<file path="config.mk">
export PLATFORM = ihp-sg13g2
export DESIGN_NAME = riscv_soft_axi_lite_master
export DESIGN_NICKNAME = d
export VERILOG_FILES = /design/src/rtl/riscv_soft_axi_lite_master.sv
export SDC_FILE = /design/constraint.sdc
export NUM_CORES = 1
export LEC_CHECK = 0
export CAP_MARGIN = 15
export CELL_PAD_IN_SITES_DETAIL_PLACEMENT = 1
export CELL_PAD_IN_SITES_GLOBAL_PLACEMENT = 1
export CORE_ASPECT_RATIO = 1.25
export CORE_MARGIN = 20
export CORE_UTILIZATION = 30
export CTS_CLUSTER_SIZE = 7
export DETAILED_ROUTE_END_ITERATION = 8
export DONT_BUFFER_PORTS = 1
export GPL_ROUTABILITY_DRIVEN = 0
export PLACE_DENSITY = 0.66
export SLEW_MARGIN = 20
export SYNTH_ARGS = -nofsm -noshare
export SYNTH_HDL_FRONTEND = slang
export SYNTH_SLANG_ARGS = --single-unit
</file>
<file path="constraint.sdc">
create_clock -name clk -period 1.7 [get_ports clk]
set_input_delay 0.085 -clock clk [delete_from_list [all_inputs] [get_ports clk]]
set_output_delay 0.085 -clock clk [all_outputs]
set_load 0.02 [all_outputs]
</file>
<file path="src/rtl/riscv_soft_axi_lite_master.sv">
// riscv_soft_axi_lite_master
// Bridges the tile's ready/valid memory request port onto an AXI4-Lite
// master. One transaction at a time. Stores get lane-replicated data and
// byte strobes, and loads get lane extraction with sign/zero extension.
// Misaligned or illegal requests are answered with an error and never
// reach the bus.
module riscv_soft_axi_lite_master #(
  parameter int unsigned ADDR_WIDTH = 32,
  parameter logic [1:0]  MEM_LOAD   = 2'd1,
  parameter logic [1:0]  MEM_STORE  = 2'd2
) (
  input  logic                  clk,
  input  logic                  reset,
  // tile request / response port
  input  logic                  req_valid,
  output logic                  req_ready,
  input  logic [1:0]            req_op,
  input  logic [2:0]            req_op_type,
  input  logic [ADDR_WIDTH-1:0] req_addr,
  input  logic [31:0]           req_data,
  output logic                  resp_valid,
  output logic [31:0]           resp_data,
  output logic                  resp_error,
  // AXI4-Lite write address channel
  output logic [ADDR_WIDTH-1:0] M_AXI_AWADDR,
  output logic [2:0]            M_AXI_AWPROT,
  output logic                  M_AXI_AWVALID,
  input  logic                  M_AXI_AWREADY,
  // AXI4-Lite write data channel
  output logic [31:0]           M_AXI_WDATA,
  output logic [3:0]            M_AXI_WSTRB,
  output logic                  M_AXI_WVALID,
  input  logic                  M_AXI_WREADY,
  // AXI4-Lite write response channel
  input  logic [1:0]            M_AXI_BRESP,
  input  logic                  M_AXI_BVALID,
  output logic                  M_AXI_BREADY,
  // AXI4-Lite read address channel
  output logic [ADDR_WIDTH-1:0] M_AXI_ARADDR,
  output logic [2:0]            M_AXI_ARPROT,
  output logic                  M_AXI_ARVALID,
  input  logic                  M_AXI_ARREADY,
  // AXI4-Lite read data channel
  input  logic [31:0]           M_AXI_RDATA,
  input  logic [1:0]            M_AXI_RRESP,
  input  logic                  M_AXI_RVALID,
  output logic                  M_AXI_RREADY
);

  typedef enum logic [2:0] {
    S_IDLE            = 3'd0,
    S_WRITE_ADDR_DATA = 3'd1,
    S_WRITE_RESP      = 3'd2,
    S_READ_ADDR       = 3'd3,
    S_READ_DATA       = 3'd4,
    S_RESP            = 3'd5
  } state_t;

  // Replicate the right-aligned store data across every lane of its size,
  // so the strobe alone selects which bytes the slave writes.
  function automatic logic [31:0] lane_wdata(input logic [2:0] op_type,
                                             input logic [31:0] data);
    case (op_type)
      3'b000, 3'b100: lane_wdata = {4{data[7:0]}};
      3'b001, 3'b101: lane_wdata = {2{data[15:0]}};
      default:        lane_wdata = data;
    endcase
  endfunction

  // Byte strobe for the addressed lane(s).
  function automatic logic [3:0] lane_wstrb(input logic [2:0] op_type,
                                            input logic [1:0] offset);
    case (op_type)
      3'b000, 3'b100: lane_wstrb = 4'b0001 << offset;
      3'b001, 3'b101: lane_wstrb = 4'b0011 << offset;
      default:        lane_wstrb = 4'b1111;
    endcase
  endfunction

  // Shift the addressed lane down to bit 0 and extend it to 32 bits.
  function automatic logic [31:0] load_extract(input logic [2:0] op_type,
                                               input logic [1:0] offset,
                                               input logic [31:0] rdata);
    logic [31:0] shifted;
    shifted = rdata >> {offset, 3'b000};
    case (op_type)
      3'b000:  load_extract = {{24{shifted[7]}}, shifted[7:0]};
      3'b100:  load_extract = {24'h000000, shifted[7:0]};
      3'b001:  load_extract = {{16{shifted[15]}}, shifted[15:0]};
      3'b101:  load_extract = {16'h0000, shifted[15:0]};
      default: load_extract = shifted;
    endcase
  endfunction

  state_t                  state_q, state_d;
  logic [2:0]              op_type_q, op_type_d;
  logic [1:0]              offset_q, offset_d;
  logic [ADDR_WIDTH-1:0]   addr_q, addr_d;
  logic [31:0]             wdata_q, wdata_d;
  logic [3:0]              wstrb_q, wstrb_d;
  logic                    aw_pend_q, aw_pend_d;
  logic                    w_pend_q, w_pend_d;
  logic                    error_q, error_d;
  logic [31:0]             resp_data_q, resp_data_d;

  logic                    req_op_bad;
  logic                    req_type_bad;
  logic                    req_misaligned;
  logic                    req_bad;
  logic                    req_is_store;

  assign req_op_bad   = (req_op != MEM_LOAD) && (req_op != MEM_STORE);
  assign req_is_store = (req_op == MEM_STORE);
  assign req_bad      = req_op_bad | req_type_bad | req_misaligned;

  // Classify the incoming funct3: legality and natural alignment.
  always_comb begin
    req_type_bad   = 1'b0;
    req_misaligned = 1'b0;
    case (req_op_type)
      3'b000, 3'b100: begin
        req_type_bad   = 1'b0;
        req_misaligned = 1'b0;
      end
      3'b001, 3'b101: begin
        req_type_bad   = 1'b0;
        req_misaligned = req_addr[0];
      end
      3'b010: begin
        req_type_bad   = 1'b0;
        req_misaligned = (req_addr[1:0] != 2'b00);
      end
      default: begin
        req_type_bad   = 1'b1;
        req_misaligned = 1'b0;
      end
    endcase
  end

  // Next-state and datapath update for the single-transaction sequencer.
  always_comb begin
    state_d     = state_q;
    op_type_d   = op_type_q;
    offset_d    = offset_q;
    addr_d      = addr_q;
    wdata_d     = wdata_q;
    wstrb_d     = wstrb_q;
    aw_pend_d   = aw_pend_q;
    w_pend_d    = w_pend_q;
    error_d     = error_q;
    resp_data_d = resp_data_q;

    case (state_q)
      S_IDLE: begin
        if (req_valid) begin
          op_type_d   = req_op_type;
          offset_d    = req_addr[1:0];
          addr_d      = {req_addr[ADDR_WIDTH-1:2], 2'b00};
          wdata_d     = lane_wdata(req_op_type, req_data);
          wstrb_d     = lane_wstrb(req_op_type, req_addr[1:0]);
          resp_data_d = 32'h0000_0000;
          error_d     = req_bad;
          if (req_bad) begin
            // Rejected up front: respond next cycle without touching the bus.
            state_d   = S_RESP;
            aw_pend_d = 1'b0;
            w_pend_d  = 1'b0;
          end else if (req_is_store) begin
            state_d   = S_WRITE_ADDR_DATA;
            aw_pend_d = 1'b1;
            w_pend_d  = 1'b1;
          end else begin
            state_d   = S_READ_ADDR;
            aw_pend_d = 1'b0;
            w_pend_d  = 1'b0;
          end
        end else begin
          state_d = S_IDLE;
        end
      end

      S_WRITE_ADDR_DATA: begin
        // Each channel retires on its own handshake and is never re-raised.
        aw_pend_d = aw_pend_q & ~M_AXI_AWREADY;
        w_pend_d  = w_pend_q & ~M_AXI_WREADY;
        if (!aw_pend_d && !w_pend_d) begin
          state_d = S_WRITE_RESP;
        end else begin
          state_d = S_WRITE_ADDR_DATA;
        end
      end

      S_WRITE_RESP: begin
        if (M_AXI_BVALID) begin
          error_d     = (M_AXI_BRESP != 2'b00);
          resp_data_d = 32'h0000_0000;
          state_d     = S_RESP;
        end else begin
          state_d = S_WRITE_RESP;
        end
      end

      S_READ_ADDR: begin
        if (M_AXI_ARREADY) begin
          state_d = S_READ_DATA;
        end else begin
          state_d = S_READ_ADDR;
        end
      end

      S_READ_DATA: begin
        if (M_AXI_RVALID) begin
          error_d = (M_AXI_RRESP != 2'b00);
          if (M_AXI_RRESP != 2'b00) begin
            // SLVERR/DECERR: never hand partial data back to the tile.
            resp_data_d = 32'h0000_0000;
          end else begin
            resp_data_d = load_extract(op_type_q, offset_q, M_AXI_RDATA);
          end
          state_d = S_RESP;
        end else begin
          state_d = S_READ_DATA;
        end
      end

      S_RESP: begin
        state_d = S_IDLE;
      end

      default: begin
        state_d   = S_IDLE;
        aw_pend_d = 1'b0;
        w_pend_d  = 1'b0;
      end
    endcase
  end

  // State and datapath registers with synchronous reset.
  always_ff @(posedge clk) begin
    if (reset) begin
      state_q     <= S_IDLE;
      op_type_q   <= 3'b000;
      offset_q    <= 2'b00;
      addr_q      <= '0;
      wdata_q     <= 32'h0000_0000;
      wstrb_q     <= 4'b0000;
      aw_pend_q   <= 1'b0;
      w_pend_q    <= 1'b0;
      error_q     <= 1'b0;
      resp_data_q <= 32'h0000_0000;
    end else begin
      state_q     <= state_d;
      op_type_q   <= op_type_d;
      offset_q    <= offset_d;
      addr_q      <= addr_d;
      wdata_q     <= wdata_d;
      wstrb_q     <= wstrb_d;
      aw_pend_q   <= aw_pend_d;
      w_pend_q    <= w_pend_d;
      error_q     <= error_d;
      resp_data_q <= resp_data_d;
    end
  end

  // Every output is a register or a decode of the state register, so no
  // AXI input reaches an output (or a READY) combinationally.
  assign req_ready     = reset | (state_q == S_IDLE);
  assign resp_valid    = (state_q == S_RESP);
  assign resp_error    = (state_q == S_RESP) & error_q;
  assign resp_data     = resp_data_q;

  assign M_AXI_AWADDR  = addr_q;
  assign M_AXI_AWPROT  = 3'b000;
  assign M_AXI_AWVALID = aw_pend_q;
  assign M_AXI_WDATA   = wdata_q;
  assign M_AXI_WSTRB   = wstrb_q;
  assign M_AXI_WVALID  = w_pend_q;
  assign M_AXI_BREADY  = (state_q == S_WRITE_RESP);
  assign M_AXI_ARADDR  = addr_q;
  assign M_AXI_ARPROT  = 3'b000;
  assign M_AXI_ARVALID = (state_q == S_READ_ADDR);
  assign M_AXI_RREADY  = (state_q == S_READ_DATA);

endmodule

</file>
After elaboration in Yosys (flattened, before gate mapping)
Cells that the tools add are included.
W data, S select, Z words.
{ "totals": {"reg_bits": 109, "wordCells": 85} }
{ "op_classes": {"eq_ne": 18, "shifts": 3, "mux": 27, "bitwise": 9, "n_reduce_logical": 18} }
{ "ops": {"columns": ["op", "count"], "rows": [
  ["$mux W32", 4],
  ["$pmux W32 S4", 1],
  ["$pmux W32 S3", 1],
  ["$pmux W32 S2", 1],
  ["$shr A32 B5 Y32", 1],
  ["$eq A3 B3 Y1 const B", 6],
  ["$pmux W3 S5", 1],
  ["$mux W3", 4],
  ["$eq A3 B1 Y1 const B", 3],
  ["$eq A3 B2 Y1 const B", 3],
  ["$logic_not A3 Y1", 3],
  ["$pmux W1 S3", 3],
  ["$mux W1", 8],
  ["$ne A2 B2 Y1 const B", 4],
  ["$pmux W4 S2", 1],
  ["$reduce_bool A2 Y1", 3],
  ["$reduce_or A5 Y1", 1],
  ["$mux W2", 2],
  ["$reduce_and A2 Y1", 2],
  ["$reduce_and A4 Y1", 1],
  ["$reduce_or A2 Y1", 2],
  ["$reduce_or A4 Y1", 1],
  ["$shl A1 B2 Y4 const A", 1],
  ["$shl A2 B2 Y4 const A", 1],
  ["9 further kinds", 17]
]} }

Longest topological paths before layout
Gate-level depths: netlist of the first run.
{ "logic_depth": {"word_depth": 8, "ltp_mapped": 8} }

Least setup slack after synthesis of the first run
Ideal clock, no wire load.
{ "synth_path": {"path_type": "reg2reg", "startpoint": "register state_q[2]", "endpoint": "register resp_data_q[24] (netlist: resp_data[24])", "setup_time_ns": 0.127, "arrival_ns": 0.910, "required_ns": 1.573, "slack_ns": 0.663, "path_stages_with_launch": 8, "path_buffers": 3, "cell_sequence": "dfrbpq_1 -> buf_8 -> mux2_1 -> a221oi_1 -> buf_4 -> buf_8 -> a22oi_1 -> o21ai_1"} }
{ "synth_via": {"elab_chain_len": 3, "word_cells_on_any_way": 9, "classes_between": "eq/ne: 5; mux: 1; reduce/logical: 3"} }
{ "synth_rtl": {"columns": ["item", "line_no", "text"], "rows": [
  ["start, declared", "95", "state_t state_q, state_d;"],
  ["start signal, assigned", "252", "state_q <= state_d;"],
  ["$eq A3 B3 Y1, or another cell as far along", "153", "case (state_q)"],
  ["$ne A2 B2 Y1 (no source line) or $reduce_bool A3 Y1 (tied branches)", null, null],
  ["$reduce_and A4 Y1 (no source line)", null, null],
  ["end signal, assigned", "261", "resp_data_q <= resp_data_d;"],
  ["end, declared", "104", "logic [31:0] resp_data_q, resp_data_d;"]
]} }
Several ways; a longest one is shown, not always the timed one.
A chain may end at the register's enable or synchronous reset.

Final worst setup path of the first run
{ "layout_path": {"startpoint": "register state_q[1]", "endpoint": "register aw_pend_q (netlist: M_AXI_AWVALID)"} }
{ "layout_via": {"elab_chain_len": 4, "word_cells_on_any_way": 11, "classes_between": "eq/ne: 6; mux: 1; bitwise: 1; reduce/logical: 3"} }
{ "layout_rtl": {"columns": ["item", "line_no", "text"], "rows": [
  ["branches (longest 4 deep; another with $reduce_or A4 Y1)", null, null],
  ["end signal, assigned", "258", "aw_pend_q <= aw_pend_d;"],
  ["end, declared", "101", "logic aw_pend_q, aw_pend_d;"]
]} }
Parallel ways; which one is timed is not known.

==> out/results.tsv, run 1 <==
metric	value	unit
yosysMostFrequentCell	nand2_1	
antenna_found_initial	0	
end_kind	register	
cts_buffers	17	
io_pins	259	
grt_util_all_layers	7.38	%
place_ws	0.410	ns
nFillCells	2478	
grt_setup_unrepaired	no	
finalNetCount	963	
first_global_vias	5367	
relSlewSlack	82.2	%
drc	0	
drv_fanout	1	
dr.pass1.iters	4	
overflow	0	
cap_viol_max_count	0	
synth_cells	672	
die_height	253	um
drt_wl_total	30100	um
antenna_cells	0	
slew_viol_final	0	
cts_tree	built	
fp.dieW	211	um
dieArea	0.0534	mm^2
skew	0.00565	ns
cts-resized-gates	0	
peakVddDrop	5150	uV
cts.sinks	109	
grt_pass1_wl	43500	um
first_iter_violations	230	
core_area	0.0354	mm^2
clk_path_buf_depth	2	
wl_metal4	604	um
clk_latency	0.30	ns
tapCellCount	0	
ys_types	32	
outcome	complete, but fails checks	
syn_avg_cell_area	16.3	um^2
rows	55	
p_per_area	656	mW/mm^2
ff2ff_setup_slack	0.20	ns
initial_core_util	30.9	%
area_growth	21.6	%
portBuffers	0	
p_leak	1380	nW
ys.warnings.count	1	
dr_wl_metal3	14200	um
path_class	reg2reg	
slowest_delay	0.43	ns
fin_crit_sh	88.1	%
wire_per_inst	35.4	um
finalWorstSetupSlack	0.202	ns
vias_per_cell	5.87	
setup_viol	0	
tightestPinTransition	0.446	ns
seq_area_frac_synth	48.8	%
grt_start_max_net_pins	75	
cp_max_fo	8	
synth_top_area_share	48.8	%
ys_seq_elements	109	
synth_area	0.0109	mm^2
hold_class	in2reg	
vias	4993	
clockRootBuffer	buf_8	
final-hold-violation-count	0	
synth_top_cell_by_area	dfrbpq_1	
postRouteAntennaNets	0	
crit_path_start_kind	register	
violations	max-fanout violations	
synth_top_cells_by_count	nand2_1 (118), dfrbpq_1 (109), mux2_1 (63), buf_1 (58), a21oi_1 (56)	
path_cells	nor2_2, and2_1, buf_8, nand4_1, dlygate4sd3_1, a21oi_1	
slowest_stage	dlygate4sd3_1	
fin_crit	1.50	ns
synth_ff_type	dfrbpq_1	
metal2_length	15300	um
max_freq	0.667	GHz
drive_gt1_share	3.17	%
htreeDepth	4	
worstPathArrival	1.67	ns
yosys-top-cells-area	dfrbpq_1 (49%), mux2_1 (10%), nand2_1 (7.8%), a21oi_1 (4.6%), buf_1 (3.8%)	
dp_hpwl	22400	um
fin_setup_tns	0	ns
cp.required	1.87	ns
clkTransAtPathRegs	0.03	ns
==> what timing repair did <==
item,4_1_cts,5_1_grt
setup buffers,0,0
setup endpoints to repair,0,0
hold endpoints to repair,86,0
hold buffers,72,0
==> power by group <==
group	switching (mW)	internal, mW
Clock	0.769	1.41
Combinational	1.10	0.744
Sequential	0.582	4.11
Total	2.45	6.27
==> kinds of logic after synthesis <==
family	synth area share, %
buffers and inverters	9.76
and+or+nand+nor	17.7
DFF	48.8
muxes	11.2
AOI/OAI and AO/OA	12.4
other	0.133
==> metal layers <==
layer	up-vias	GRT usage [%]	share of wire (%)
Metal5	-	0	0
Metal4	0	0.444	2.0
Metal3	69	12.2	47
Metal2	2356	17.4	51
Metal1	2568	-	-
==> area by class of cell <==
cell class,count,area (um^2),area share (%)
Inverter,23,127,0.955
Multi-Input combinational cell,441,4510,33.9
Timing Repair Buffer,139,1690,12.7
Tie cell,119,864,6.49
Clock buffer,17,749,5.64
Clock inverter,3,16.3,0.123
Sequential cell,109,5340,40.2
==> state kept, by name, indices dropped and copies added (netlist names) <==
signal / cells
M_AXI_WVALID: 1
M_AXI_WDATA: 32
state_q: 3
error_q: 1
resp_data: 32
M_AXI_WSTRB: 4
offset_q: 2
op_type_q: 3
M_AXI_AWVALID: 1
M_AXI_ARADDR: 30
==> worst max-delay path, delay by kind of cell (launching register included) <==
family / cells / cell delay, ns
compound gates: 1 / 0.09
buf+inv: 2 / 0.58
simple gates: 3 / 0.49
flops: 1 / 0.21
==> through the flow <==
step,cells,area [um^2],hold WS [ns],power [mW],util (%)
final,851,13300,0.0158,8.72,37.5
after global routing,851,13300,0.00441,9.17,37.5
after CTS,838,13200,0.00174,8.82,37.3
after detailed placement,746,11300,0.167,6.45,31.8
after global placement,746,11300,0.166,6.43,31.8
after floorplan,789,11800,0.191,6.08,-
==> cells in the final DEF (no fill, tap or decap), types with 3 or more instances in the layout <==
cell type      count
nand3_1            3
a21oi_1           56
a22oi_1           28
nor3_1            30
nand2_1          118
mux2_1            63
tiehi            109
tielo             10
nor2_1            49
a221oi_1          13
dlygate4sd3_1     72
buf_1             61
o21ai_1           35
nand2b_1          11
inv_1             25
and2_1             8
a21o_1             3
dfrbpq_1         109
nor2b_1            8
buf_2              5
buf_16            16
==> worst paths after layout <==
kind / startpoint / to / cells after the start
worst min register to register: op_type_q[2] / op_type_q[2] / 2
worst min-delay path: M_AXI_RDATA[30] / resp_data[22] / 3
worst max-delay path: state_q[1] / M_AXI_AWVALID / 6
worst max register to register: state_q[1] / M_AXI_AWVALID / 6
Note: power is estimated with default switching activity, not from simulation.
==> run 2: changes to the inputs <==
--- a/config.mk
+++ b/config.mk
@@ -5,6 +5,7 @@
 export SDC_FILE = /design/constraint.sdc
 export NUM_CORES = 1
 export LEC_CHECK = 0
+export ABC_AREA = 1
 export CAP_MARGIN = 15
 export CELL_PAD_IN_SITES_DETAIL_PLACEMENT = 1
 export CELL_PAD_IN_SITES_GLOBAL_PLACEMENT = 1
@@ -14,8 +15,7 @@
 export CTS_CLUSTER_SIZE = 7
 export DETAILED_ROUTE_END_ITERATION = 8
 export DONT_BUFFER_PORTS = 1
-export GPL_ROUTABILITY_DRIVEN = 0
-export PLACE_DENSITY = 0.66
+export PLACE_DENSITY = 0.67
 export SLEW_MARGIN = 20
 export SYNTH_ARGS = -nofsm -noshare
 export SYNTH_HDL_FRONTEND = slang
==> out/results.tsv, run 2 <==
metric	value	unit	change
p_per_area	661	mW/mm^2	+0.82%
fin_crit_sh	92.7	%	+4.6 points
vias_per_cell	5.83		-0.64%
initial_core_util	30.6	%	-0.31 points
clkTransAtPathRegs	0.03	ns	about the same
ys_types	32		unchanged
antenna_cells	0		unchanged
seq_area_frac_synth	48.0	%	-0.80 points
crit_cells	8		+2
dp_hpwl	24100	um	+7.3%
synth_top_area_share	48.0	%	-0.80 points
tightestPinTransition	0.314	ns	-0.132 ns
cts_buffers	17		unchanged
first_iter_violations	241		+4.8%
finalNetCount	1064		+10%
r2r-start	state_q[0]		
antenna_found_initial	0		unchanged
synth_top_cells_by_count	dfrbpq_1 (109), nand2_1 (108), a21oi_1 (105), o21ai_1 (82)		
die_height	255	um	+0.69%
grt_start_max_net_pins	45		-40%
cap_viol_max_count	0		unchanged
vias	5550		+11%
overflow	0		unchanged
outcome	complete, but fails checks		
ff2ff_setup_slack	0.12	ns	-0.08 ns
drc	0		unchanged
clk_latency	0.30	ns	about the same
ys.warnings.count	1		unchanged
path_cells	nor2_2, nand3_1, buf_4, nor2_1, buf_4, a22oi_1, a21oi_1, dlygate4sd3_1		
drt_wl_total	31800	um	+5.6%
crit_family	buffers and inverters		
slew_viol_final	0		unchanged
end_kind	register		
setup_viol	0		unchanged
hold_class	in2reg		
layout_common_cells	dfrbpq_1 (109), tiehi (109), nand2_1 (108)		
fin_crit	1.58	ns	+0.0775 ns
area_growth	23.3	%	
wire_per_inst	33.4	um	-5.6%
max_freq	0.635	GHz	-4.9%
drive_gt1_share	10.4	%	+7.2 points
crit_path_frequent_cell	buf_4		
tapCellCount	0		unchanged
grt_pass1_wl	45500	um	+4.7%
cp.required	1.88	ns	about the same
critPathBufInv	3		+1
first_global_vias	5851		+9.0%
synth_top_cell_by_area	dfrbpq_1		
peakVddDrop	11200	uV	+120%
dr.pass1.iters	5		+1
reg2regPathDepth	8		+2
syn_avg_cell_area	14.9	um^2	-8.7%
rows	56		+1.8%
cp_max_fo	7		-1
clockRootBuffer	buf_8		
synth_cells	748		+11%
drv_fanout	1		unchanged
postRouteAntennaNets	0		unchanged
htreeDepth	4		unchanged
final-hold-violation-count	0		unchanged
skew	0.00508	ns	-0.000568 ns
worstHoldPathCells	4		+1
synth_area	0.0111	mm^2	+1.7%
ys_seq_elements	109		unchanged
crit_path_start_kind	register		
critPathLaunch	state_q[0]		
cts_tree	built		
path_class	reg2reg		
power	9.06	mW	+3.9%
portBuffers	0		unchanged
worstSetupEndpoint	M_AXI_WDATA[21]		
r2r-end	M_AXI_WDATA[21]		
grt_setup_unrepaired	no		
violations	max-fanout violations		
gp_congestion	0.556		
slowest_delay	0.39	ns	-0.04 ns
p_leak	1410	nW	+1.6%
yosysMostFrequentCell	dfrbpq_1		
clk_path_buf_depth	2		unchanged
grt_util_all_layers	7.67	%	+0.29 points
cts.sinks	109		unchanged
fp.dieW	212	um	+0.67%
core_area	0.0364	mm^2	+2.7%
fin_setup_tns	0	ns	unchanged
slowest_stage	dlygate4sd3_1		
relSlewSlack	87.5	%	+5.3 points
dieArea	0.0542	mm^2	+1.4%
synth_ff_type	dfrbpq_1		
worstPathArrival	1.76	ns	+0.09 ns
io_pins	259		unchanged
yosys-top-cells-area	dfrbpq_1 (48%), a21oi_1 (8.6%), nand2_1 (7.1%), o21ai_1 (6.7%), buf_1 (4.3%)		
[run 2: stage by stage]
step / hold WS [ns] / util, % / worst slack (ns) / area (um^2) / std cells
detailed placement: 0.203 / 31.9 / 0.252 / 11600 / 842
global placement: 0.201 / 31.9 / 0.278 / 11600 / 842
floorplan: 0.195 / - / 0.572 / 12000 / 865
global route: 0.0177 / 37.7 / 0.0364 / 13700 / 952
finish: 0.0280 / 37.7 / 0.124 / 13700 / 952
CTS: 0.00503 / 37.3 / 0.0179 / 13600 / 935
[run 2: worst min path at each step]
stage / from / end / slack [ns]
6_report: req_data[4] / M_AXI_WDATA[12] / 0.03
5_1_grt: req_data[4] / M_AXI_WDATA[12] / 0.02
4_1_cts: req_op[1] / M_AXI_WVALID / 0.005
3_5_place_dp: reset / offset_q[1] / 0.20
3_3_place_gp: req_data[18] / M_AXI_WDATA[18] / 0.20
2_1_floorplan: req_data[3] / M_AXI_WDATA[3] / 0.19
[run 2: timing repair]
action / in CTS / in global routing
endpoints found under the hold margin: 107 / 0
setup buffers: 0 / 9
resized for setup: 0 / 1
setup endpoints to repair: 0 / 1
hold buffers: 73 / 0
[run 2: area by class of cell]
| cell class | instances | area, um^2 |
|---|---|---|
| tie cells | 119 | 864 |
| clock buffers | 17 | 749 |
| clock inverters | 3 | 16.3 |
| repair buffers | 162 | 1890 |
| inverters | 69 | 392 |
| fillers | 2606 | 22700 |
| flip-flops and latches | 109 | 5340 |
| multi-input cells | 473 | 4450 |
[run 2: cells by family (layout without fill, tap and decap cells)]
logic type	count (synthesis)	after routing	share of synthesized area, %
muxes	8	8	1.31
DFF	109	109	48.0
other	2	119	0.131
buffers and inverters	164	251	11.8
and+or+nand+nor	232	232	17.7
AOI/OAI and AO/OA	233	233	21.1
[run 2: metal layers]
| metal | track usage [%] | up-vias | part of all wire (%) | wire (um) |
|---|---|---|---|---|
| Metal2 | 18.8 | 2641 | 51 | 16200 |
| Metal4 | 0.147 | 0 | 2.3 | 735 |
| Metal5 | 0 | - | 0 | 0 |
| Metal3 | 12.4 | 92 | 47 | 14800 |
| Metal1 | - | 2817 | - | - |
[run 2: worst min-delay path, stage by stage]
cell     delay, ns
inv_1         0.05
nor2_1        0.05
a21oi_1       0.05
a21oi_1       0.06
[run 2: where the power goes]
part | switching (mW) | total [mW] | internal [mW]
combinational | 1.25 | 2.00 | 0.750
sequential | 0.682 | 4.86 | 4.18
clock | 0.791 | 2.21 | 1.41
==> run 3: changes to the inputs <==
--- a/config.mk
+++ b/config.mk
@@ -5,7 +5,6 @@
 export SDC_FILE = /design/constraint.sdc
 export NUM_CORES = 1
 export LEC_CHECK = 0
-export ABC_AREA = 1
 export CAP_MARGIN = 15
 export CELL_PAD_IN_SITES_DETAIL_PLACEMENT = 1
 export CELL_PAD_IN_SITES_GLOBAL_PLACEMENT = 1
@@ -15,7 +14,7 @@
 export CTS_CLUSTER_SIZE = 7
 export DETAILED_ROUTE_END_ITERATION = 8
 export DONT_BUFFER_PORTS = 1
-export PLACE_DENSITY = 0.67
+export PLACE_DENSITY = 0.66
 export SLEW_MARGIN = 20
 export SYNTH_ARGS = -nofsm -noshare
 export SYNTH_HDL_FRONTEND = slang
==> constraint.sdc (replaced) <==
create_clock -name clk -period 1.6 [get_ports clk]
set_input_delay 0.08 -clock clk [delete_from_list [all_inputs] [get_ports clk]]
set_output_delay 0.08 -clock clk [all_outputs]
set_load 0.02 [all_outputs]
==> out/results.tsv, run 3 (synthesized netlist as in run 1, its figures left out) <==
metric	value	unit	change
rows	55		-1.8%
io_pins	259		unchanged
reg2regPathDepth	7		-1
fp.dieW	211	um	-0.66%
outcome	complete, but fails checks		
postRouteAntennaNets	0		unchanged
design_area	0.0136	mm^2	-1.1%
core_area	0.0354	mm^2	-2.6%
r2r-start	state_q[2]		
grt_start_max_net_pins	71		+58%
r2r-end	M_AXI_WSTRB[0]		
setup_viol	0		unchanged
violations	max-fanout violations		
grt_util_all_layers	7.39	%	-0.28 points
max_freq	0.688	GHz	+8.5%
cp_max_fo	8		+1
dr.pass1.iters	4		-1
layout_common_cells	nand2_1 (118), dfrbpq_1 (109), tiehi (109)		
clk_latency	0.30	ns	about the same
overflow	0		unchanged
wire_per_inst	34.8	um	+4.4%
clkTransAtPathRegs	0.03	ns	about the same
die_height	253	um	-0.69%
crit_family	buffers and inverters		
holdPathEnd	M_AXI_WDATA[29]		
portBuffers	0		unchanged
vias_per_cell	5.91		+1.3%
fin_setup_tns	0	ns	unchanged
fin_crit	1.45	ns	-0.123 ns
placed_area	0.0113	mm^2	-3.1%
first_global_vias	5403		-7.7%
cts_tree	built		
initial_core_util	30.9	%	+0.31 points
slowest_delay	0.39	ns	about the same
first_iter_violations	249		+3.3%
grt_pass1_wl	43700	um	-4.1%
regArea	0.00534	mm^2	unchanged
worstPathArrival	1.62	ns	-0.14 ns
path_cells	buf_1, nor2b_1, nand2_1, buf_2, nor3_1, dlygate4sd3_1, nor3_1		
slew_viol_final	0		unchanged
multiInputGateArea	0.00452	mm^2	+1.4%
area_growth	23.9	%	
relSlewSlack	84.1	%	-3.3 points
tapCellCount	0		unchanged
peakVddDrop	4680	uV	-58%
gp_congestion	0.583		+4.9%
path_class	reg2reg		
final-hold-violation-count	0		unchanged
worstHoldPathCells	3		-1
crit_path_start_kind	register		
nFillCells	2442		-6.3%
cts_buffers	17		unchanged
skew	0.00211	ns	-0.00297 ns
slowest_stage	dlygate4sd3_1		
antenna_found_initial	0		unchanged
crit_path_frequent_cell	nor3_1		
cts.sinks	109		unchanged
hold_class	in2reg		
finalNetCount	978		-8.1%
dp_hpwl	22100	um	-8.1%
clk_path_buf_depth	2		unchanged
drv_fanout	1		unchanged
p_leak	1380	nW	-2.2%
ff2ff_setup_slack	0.15	ns	+0.02 ns
htreeDepth	4		unchanged
drc	0		unchanged
grt_setup_unrepaired	no		
cap_viol_max_count	0		unchanged
critPathBufInv	3		unchanged
cp.required	1.77	ns	-0.11 ns
p_per_area	686	mW/mm^2	+3.8%
tightestPinTransition	0.398	ns	+0.0838 ns
end_kind	register		
dieArea	0.0534	mm^2	-1.3%
final_common_cell	nand2_1		
hold_start	req_op_type[1]		
drive_gt1_share	3.23	%	-7.2 points
clockRootBuffer	buf_8		
drt_wl_total	30200	um	-5.1%
fin_crit_sh	90.8	%	-1.9 points
vias	5116		-7.8%
antenna_cells	0		unchanged
run 3: timing repair:
item,4_1_cts,5_1_grt
setup buffers,0,1
endpoints found under the hold margin,90,0
hold buffers,88,0
gates resized for setup,0,1
endpoints found under the setup margin,0,2
run 3: how the worst max path moves through the flow:
| stage | startpoint | to | slack (ns) | cells past startpoint |
|---|---|---|---|---|
| after floorplan | state_q[2] | resp_data[24] | 0.56 | 7 |
| after global placement | state_q[2] | M_AXI_WDATA[19] | 0.31 | 7 |
| after detailed placement | state_q[2] | state_q[1] | 0.27 | 6 |
| after CTS | reset | M_AXI_WDATA[14] | 0.01 | 2 |
| after global routing | state_q[2] | M_AXI_WSTRB[0] | 0.002 | 7 |
| final | state_q[2] | M_AXI_WSTRB[0] | 0.15 | 7 |
run 3: stage by stage:
step           hold WS [ns]  utilization, %  setup WS (ns)  total power [mW]  instances
3_5_place_dp          0.164            31.8          0.273              6.84        745
6_report             0.0204            38.3          0.147              9.30        866
5_1_grt             0.00133            38.3        0.00151              9.77        866
4_1_cts             0.00256            38.0         0.0137              9.39        853
3_3_place_gp          0.160            31.8          0.313              6.82        745
2_1_floorplan         0.186               -          0.563              6.46        789
run 3: final cells by class:
class                      instances  area share [%]
tie                              119            6.37
clock inverter                     3           0.120
sequential                       109            39.4
timing repair buffer             154            14.3
multi-input combinational        441            33.3
inverter                          23           0.937
clock buffer                      17            5.53
run 3: power by group:
part	switching, mW	internal, mW
registers	0.628	4.37
clock network	0.797	1.50
logic	1.17	0.843
run 3: tightest hold or removal path: cells and delay by family:
family          cells  cell delay, ns
mux                 1            0.11
compound gates      1            0.05
simple gates        1            0.04
run 3: per-layer routing:
metal / track usage, % / vias up / routed length (um) / share of wire [%]
Metal1: - / 2604 / - / -
Metal2: 17.5 / 2427 / 15100 / 50
Metal3: 12.2 / 82 / 14300 / 47
Metal4: 0.468 / 3 / 759 / 2.5
Metal5: 0 / - / 29 / 0.096
